$ cat src/rtl/model_arbiter_if.sv
// Bundles the requester handshake, response and shared-instance buses of model_arbiter.
// master: requesters plus the shared instance; slave: the arbiter.
interface model_arbiter_if #(
  parameter int NREQ = 2
);
  logic [NREQ-1:0]   req_valid;
  logic [NREQ-1:0]   req_ready;
  logic [5*NREQ-1:0] req_i0;
  logic [5*NREQ-1:0] req_i1;
  logic [NREQ-1:0]   rsp_valid;
  logic [2:-2]       rsp_o0;
  logic [-2:2]       rsp_o1;
  logic              res_start;
  logic [2:-2]       res_i0;
  logic [-2:2]       res_i1;
  logic [2:-2]       res_o0;
  logic [-2:2]       res_o1;
  logic              busy;

  modport master (
    output req_valid, req_i0, req_i1, res_o0, res_o1,
    input  req_ready, rsp_valid, rsp_o0, rsp_o1, res_start, res_i0, res_i1, busy
  );

  modport slave (
    input  req_valid, req_i0, req_i1, res_o0, res_o1,
    output req_ready, rsp_valid, rsp_o0, rsp_o1, res_start, res_i0, res_i1, busy
  );
endinterface

$ cat src/rtl/model_arbiter.sv
// Round-robin sharing of one model instance among NREQ requesters; result back LAT+2 cycles after accept.
// MODEL_ARB_GRANT_CNT_EN adds a saturating 16-bit grant_cnt output.
module model_arbiter #(
  parameter int NREQ = 2,
  parameter int LAT  = 1
) (
  input  logic        clk,
  input  logic        rst_n,
`ifdef MODEL_ARB_GRANT_CNT_EN
  output logic [15:0] grant_cnt,
`endif
  model_arbiter_if.slave bus
);

  localparam int PW = (NREQ > 1) ? $clog2(NREQ) : 1;
  localparam logic [PW:0]   NREQ_W = (PW+1)'(NREQ);
  localparam logic [PW-1:0] LAST   = PW'(NREQ - 1);

  typedef enum logic [1:0] {ST_IDLE, ST_ISSUE, ST_WAIT, ST_CAPTURE} state_t;

  state_t          state, state_nxt;
  logic [PW-1:0]   ptr, owner, winner;
  logic            found;
  logic            accept;
  logic [3:0]      cnt;
  logic [2:-2]     op0;
  logic [-2:2]     op1;
  logic [4:0]      sel_i0, sel_i1;
  logic [2:-2]     rsp0_q;
  logic [-2:2]     rsp1_q;

  // First valid requester at or after ptr, wrapping modulo NREQ.
  always_comb begin
    logic [PW:0] idx;
    found  = 1'b0;
    winner = '0;
    idx    = '0;
    for (int i = 0; i < NREQ; i++) begin
      idx = {1'b0, ptr} + (PW+1)'(i);
      if (idx >= NREQ_W) idx = idx - NREQ_W;
      if (!found && bus.req_valid[idx[PW-1:0]]) begin
        found  = 1'b1;
        winner = idx[PW-1:0];
      end
    end
  end

  always_comb begin
    sel_i0 = '0;
    sel_i1 = '0;
    for (int k = 0; k < NREQ; k++) begin
      if (winner == PW'(k)) begin
        sel_i0 = bus.req_i0[5*k +: 5];
        sel_i1 = bus.req_i1[5*k +: 5];
      end
    end
  end

  assign accept = (state == ST_IDLE) && found;

  always_comb begin
    state_nxt     = state;
    bus.req_ready = '0;
    bus.rsp_valid = '0;
    bus.res_start = 1'b0;
    bus.res_i0    = '0;
    bus.res_i1    = '0;
    bus.busy      = 1'b1;
    case (state)
      ST_IDLE: begin
        bus.busy = 1'b0;
        // Gated by rst_n so nothing looks accepted while reset is held.
        if (found && rst_n) bus.req_ready = NREQ'(1) << winner;
        if (found) state_nxt = ST_ISSUE;
      end
      ST_ISSUE: begin
        bus.res_start = 1'b1;
        bus.res_i0    = op0;
        bus.res_i1    = op1;
        state_nxt     = ST_WAIT;
      end
      ST_WAIT: begin
        bus.res_i0 = op0;
        bus.res_i1 = op1;
        if (cnt == 4'd1) state_nxt = ST_CAPTURE;
      end
      ST_CAPTURE: begin
        bus.rsp_valid = NREQ'(1) << owner;
        state_nxt     = ST_IDLE;
      end
      default: state_nxt = ST_IDLE;
    endcase
  end

  always_ff @(posedge clk or negedge rst_n) begin
    if (!rst_n) begin
      state  <= ST_IDLE;
      ptr    <= '0;
      owner  <= '0;
      cnt    <= '0;
      op0    <= '0;
      op1    <= '0;
      rsp0_q <= '0;
      rsp1_q <= '0;
    end else begin
      state <= state_nxt;
      if (accept) begin
        op0   <= sel_i0;
        op1   <= sel_i1;
        owner <= winner;
        ptr   <= (winner == LAST) ? '0 : winner + PW'(1);
      end
      if (state == ST_ISSUE) cnt <= 4'(LAT);
      if (state == ST_WAIT) begin
        cnt <= cnt - 4'd1;
        if (cnt == 4'd1) begin
          rsp0_q <= bus.res_o0;
          rsp1_q <= bus.res_o1;
        end
      end
    end
  end

  assign bus.rsp_o0 = rsp0_q;
  assign bus.rsp_o1 = rsp1_q;

`ifdef MODEL_ARB_GRANT_CNT_EN
  always_ff @(posedge clk or negedge rst_n) begin
    if (!rst_n) grant_cnt <= '0;
    else if (accept && grant_cnt != 16'hFFFF) grant_cnt <= grant_cnt + 16'd1;
  end
`endif

endmodule

$ cat src/flat_wrapper.sv
// flat-port wrapper written by rule: the top's interface ports become plain ports
module model_arbiter_flat 
#(
  parameter int NREQ = 2,
  parameter int LAT  = 1
)
  (clk, rst_n, bus_req_valid, bus_req_i0, bus_req_i1, bus_res_o0, bus_res_o1, bus_req_ready, bus_rsp_valid, bus_rsp_o0, bus_rsp_o1, bus_res_start, bus_res_i0, bus_res_i1, bus_busy);
  model_arbiter_if #(.NREQ(NREQ)) bus_i ();
  input  logic clk;
  input  logic rst_n;
  input wire logic [$bits(bus_i.req_valid)-1:0] bus_req_valid;
  input wire logic [$bits(bus_i.req_i0)-1:0] bus_req_i0;
  input wire logic [$bits(bus_i.req_i1)-1:0] bus_req_i1;
  input wire logic [$bits(bus_i.res_o0)-1:0] bus_res_o0;
  input wire logic [$bits(bus_i.res_o1)-1:0] bus_res_o1;
  output wire logic [$bits(bus_i.req_ready)-1:0] bus_req_ready;
  output wire logic [$bits(bus_i.rsp_valid)-1:0] bus_rsp_valid;
  output wire logic [$bits(bus_i.rsp_o0)-1:0] bus_rsp_o0;
  output wire logic [$bits(bus_i.rsp_o1)-1:0] bus_rsp_o1;
  output wire logic [$bits(bus_i.res_start)-1:0] bus_res_start;
  output wire logic [$bits(bus_i.res_i0)-1:0] bus_res_i0;
  output wire logic [$bits(bus_i.res_i1)-1:0] bus_res_i1;
  output wire logic [$bits(bus_i.busy)-1:0] bus_busy;
  assign bus_i.req_valid = bus_req_valid;
  assign bus_i.req_i0 = bus_req_i0;
  assign bus_i.req_i1 = bus_req_i1;
  assign bus_i.res_o0 = bus_res_o0;
  assign bus_i.res_o1 = bus_res_o1;
  assign bus_req_ready = bus_i.req_ready;
  assign bus_rsp_valid = bus_i.rsp_valid;
  assign bus_rsp_o0 = bus_i.rsp_o0;
  assign bus_rsp_o1 = bus_i.rsp_o1;
  assign bus_res_start = bus_i.res_start;
  assign bus_res_i0 = bus_i.res_i0;
  assign bus_res_i1 = bus_i.res_i1;
  assign bus_busy = bus_i.busy;
  model_arbiter #(.NREQ(NREQ), .LAT(LAT)) u_core (.clk(clk), .rst_n(rst_n), .bus(bus_i));
endmodule
$ cat config.mk
export PLATFORM = asap7
export DESIGN_NAME = model_arbiter_flat
export DESIGN_NICKNAME = d
export VERILOG_FILES = /design/src/rtl/model_arbiter_if.sv /design/src/rtl/model_arbiter.sv /design/src/flat_wrapper.sv
export SDC_FILE = /design/constraint.sdc
export NUM_CORES = 1
export LEC_CHECK = 0
export BUFFER_PORTS_ARGS = -buffer_cell BUFx2_ASAP7_75t_R
export CAP_MARGIN = 20
export CORE_ASPECT_RATIO = 1.75
export CORE_MARGIN = 2.5
export CORE_UTILIZATION = 35
export CORNER = TC
export CTS_CLUSTER_SIZE = 10
export DETAILED_ROUTE_END_ITERATION = 8
export PLACE_DENSITY = 0.6
export SLEW_MARGIN = 25
export SYNTH_ARGS = -nofsm -noshare
export SYNTH_HDL_FRONTEND = slang
export SYNTH_SLANG_ARGS = --single-unit
$ cat constraint.sdc
# times in ps, capacitances in fF
create_clock -name clk -period 233 [get_ports clk]
set_input_delay 11.65 -clock clk [delete_from_list [all_inputs] [get_ports clk]]
set_output_delay 11.65 -clock clk [all_outputs]
set_load 0.5 [all_outputs]
==> results.py <==
metrics = {
    "final_layout": {
        "drive_gt1_share_pct": 57.7,
        "nets": 347,
        "n_antenna_cell": 0,
        "synthToLayoutAreaGrowth_pct": 72.7,
        "final_core_occ_pct": 62.2,
    },
    "clock_tree": {
        "cts_root_buf": "BUFx2_ASAP7_75t_R",
        "clk-insertion-delay-late_ps": 53,
        "htreeDepth": 1,
        "numClockSinks": 28,
        "clock_buffers_created_by_tritoncts": 3,
        "clock_tree_from_tritoncts": "done",
        "worst_setup_hold_path_clk_slew_ps": 49,
        "clockBufferDepth": 2,
    },
    "worst_setup_path": {
        "cp_slowest_stage_delay_ps": 78,
        "timing.setup.critical_path_class": "flip-flop to output port",
        "crit_path_top_delay_cell": "DFFASRHQNx1_ASAP7_75t_R",
        "critical_path.cell_chain": "BUFx6f -> XNOR2x2 -> NOR2x1 -> BUFx3",
        "critPathArrivalTime_ps": 243,
        "critical_path_peak_fanout": 7,
        "timing.critical_path.from_type": "flip-flop",
        "cp.required_ps": 221,
        "crit_path_end_kind": "output port",
    },
    "timing": {
        "period_minus_slack_ps": 254,
        "fmax_achieved_ghz": 3.93,
        "hold_viol_final": 0,
        "worst_rel_slew_slack_pct": 75.2,
        "worst_hold_slack_ps": 4.95,
        "fin_worst_skew_ps": 4.98,
        "setup_viol_count_final": 24,
        "post-route-worst-setup-slack_ps": -21.3,
        "grt_setup_unrepaired": "true",
        "max_slew.worst_pin.slew_ps": 79.4,
        "slew_viol_final": 0,
        "finalCritPeriodShare_pct": 109,
    },
    "synthesis": {
        "synth_compound_area_share_pct": 18.0,
        "postSynth.asyncResetShare_pct": 100,
        "synthDominantCellAreaShare_pct": 51.1,
        "post_synth_and_or_nand_nor_area_fraction_pct": 20.3,
        "ys.flop_type": "DFFASRHQNx1_ASAP7_75t_R",
        "yosys.area_share.adder_pct": 0,
        "synthCells": 141,
        "synth_comb_area_leader": "simple AND/OR/NAND/NOR gates",
        "yosysTopAreaCell": "DFFASRHQNx1_ASAP7_75t_R",
        "netlist-cell-type-count": 21,
        "synth_sequential_area_ratio_pct": 51.1,
        "synthesis.area_per_instance_um2": 0.147,
        "synth_top_cells_by_area": "DFFASRHQNx1_ASAP7_75t_R 51%, NOR2x1_ASAP7_75t_R 8.4%, AO221x1_ASAP7_75t_R 7.0%, NAND2x1_ASAP7_75t_R 6.3%, OA21x2_ASAP7_75t_R 5.4%",
        "synth_top_cells_by_count": "28 x DFFASRHQNx1_ASAP7_75t_R, 21 x INVx1_ASAP7_75t_R, 20 x NOR2x1_ASAP7_75t_R",
        "synth.most_common_cell": "DFFASRHQNx1_ASAP7_75t_R",
        "synth_xor_xnor_area_share_pct": 1.54,
        "flop_and_latch_count_out_of_synthesis": 28,
        "yosysWarnings": 1,
        "synth.cell_area_um2": 20.8,
    },
    "place": {
        "port_buffers": 59,
        "gpl.final_weighted_congestion": 0.493,
        "detailed_place_hpwl_um": 455,
    },
    "route": {
        "detail_route.drc_violations": 0,
        "wl_um": 625,
        "viasPerCell": 5.13,
        "antenna_left": 0,
        "drt_pre_antenna_iters": 3,
        "dr.first_iter.drc_count": 45,
        "drt-wirelength-per-cell_um": 1.62,
        "route.vias.total": 1981,
    },
    "global_routing": {
        "total_grt_overflow": 0,
        "first_global_vias": 1901,
        "grt_start_max_net_pins": 27,
        "groute.usage.overall_pct": 4.61,
        "grt_pass1_wl_um": 952,
    },
    "die": {
        "floorplan.die.width_um": 10.8,
        "starting_density_of_the_core_pct": 36.0,
        "core.rowCount": 37,
        "io_pins": 60,
        "core-area_um2": 57.7,
        "die_area_um2": 165,
        "die_height_um": 15.2,
    },
    "pwr": {
        "maximum_resistive_drop_on_vdd_mv": 11.3,
        "switchingPower_uw": 343,
        "cellInternalPower_uw": 582,
        "powerDensity_nw_per_um2": 25800,
        "power_uw": 925,
        "power_frac_comb_pct": 60.6,
        "portion_of_total_power_attributed_to_the_clock_network_pct": 6.4,
        "power.sequential.fraction_pct": 33.0,
        "netSwitchingFraction_pct": 37.1,
        "p_leak_uw": 0.0259,
    },
    "job": {
        "cap_violations": 0,
    },
    "run_status": {
        "failed_checks": "setup timing",
        "status": "complete, but fails checks",
    },
    "min_path": {
        "worst_hold_path_type": "input pin to flip-flop",
    },
}
cell usage in the layout, fill, tap and decap left out:
cell type and instances:
INVx2_ASAP7_75t_R 1, BUFx6f_ASAP7_75t_R 7, AO221x1_ASAP7_75t_R 10, AO32x1_ASAP7_75t_R 3, OA21x2_ASAP7_75t_R 11, OR3x1_ASAP7_75t_R 2, DFFASRHQNx1_ASAP7_75t_R 28, OA211x2_ASAP7_75t_R 1
NAND2x1_ASAP7_75t_R 8, AND2x2_ASAP7_75t_R 5, AOI211x1_ASAP7_75t_R 1, INVx3_ASAP7_75t_R 2, OR5x1_ASAP7_75t_R 1, AND3x1_ASAP7_75t_R 4, BUFx2_ASAP7_75t_R 116, AND3x4_ASAP7_75t_R 1
TIEHIx1_ASAP7_75t_R 28, XNOR2x1_ASAP7_75t_R 1, NAND2x2_ASAP7_75t_R 7, NOR2x1_ASAP7_75t_R 20, XNOR2x2_ASAP7_75t_R 2, AO21x1_ASAP7_75t_R 6, INVx1_ASAP7_75t_R 20, BUFx3_ASAP7_75t_R 27
critical path, delay by kind of cell, from the launching register on:
kind          cells  cell delay (ps)
xor+xnor          1               44
flops             1               78
buf+inv           2               49
simple gates      1               16
power groups by stage:
stage | logic (uW) | clock network [uW] | registers [uW]
after floorplan | 317 | 0 | 305
after global placement | 449 | 0 | 307
after CTS | 523 | 60.3 | 300
final | 560 | 59.6 | 305
after detailed placement | 452 | 0 | 307
after global routing | 593 | 64.2 | 310
sequential cells by signal, summed over array words and instances (netlist names):
register,cells
u_core.bus.rsp_o1,3
u_core.op0[-1],1
u_core.op1,3
u_core.bus.rsp_o0[-2],1
u_core.bus.rsp_o1[-2],1
u_core.bus.rsp_o0[-1],1
u_core.bus.rsp_o0,3
u_core.op0,3
u_core.op0[-2],1
u_core.ptr,1
u_core.op1[-2],1
u_core.op1[-1],1
u_core.owner,1
u_core.state,2
u_core.bus.rsp_o1[-1],1
u_core.cnt,4
per-layer routing:
layer | GRT usage, % | vias to the layer above | routed length (um)
M7 | 0 | - | 0
M3 | 9.49 | 119 | 308
M6 | 0 | 0 | 0
M2 | 7.90 | 1062 | 197
M1 | - | 774 | -
M4 | 3.35 | 26 | 89
M5 | 1.81 | 0 | 30
cell type report:
class,instances,area (um2)
fillers,325,21.8
repair buffers,147,11.6
flip-flops and latches,28,10.6
multi-input cells,83,9.00
well taps,74,2.16
tie cells,28,1.22
inverters,22,1.01
clock buffers,3,0.219
clock inverters,1,0.0729
metrics by stage:
stage	worst slack (ps)	instances	area, um2	TNS [ps]
6_report	-21.3	386	35.9	-322
5_1_grt	-31.8	386	35.9	-508
4_1_cts	-25.1	378	34.6	-321
3_5_place_dp	6.52	304	28.6	0
3_3_place_gp	8.58	304	28.6	0
2_1_floorplan	9.76	168	22.0	0
final timing paths:
kind	from	depth (start not counted)	end	slack [ps]
max	u_core.state[1]	4	bus_res_i1[4]	-21
min in group asynchronous	rst_n	5	u_core.op1[0]	9
min reg2reg	u_core.bus.rsp_o0[0]	2	u_core.bus.rsp_o0[0]	67
min	bus_res_o0[1]	4	u_core.bus.rsp_o0[-1]	5
max in group asynchronous	rst_n	6	u_core.bus.rsp_o0[2]	155
max reg2reg	u_core.state[1]	5	u_core.bus.rsp_o1[0]	-10
cells by family after synthesis:
family                 Yosys count
XOR/XNOR                         2
flip-flops                      28
other                            1
AND/OR/NAND/NOR                 48
buffers and inverters           30
AO/OA/AOI/OAI                   32
timing repair:
item                                   in CTS  in global routing
setup endpoints to repair                  14                 34
pin swaps                                   5                  2
setup buffers                               5                  7
cloned                                      1                  1
gates resized for setup                    16                 15
hold buffers                               64                  0
endpoints found under the hold margin      48                  0
(Power assumes the default switching activity.)
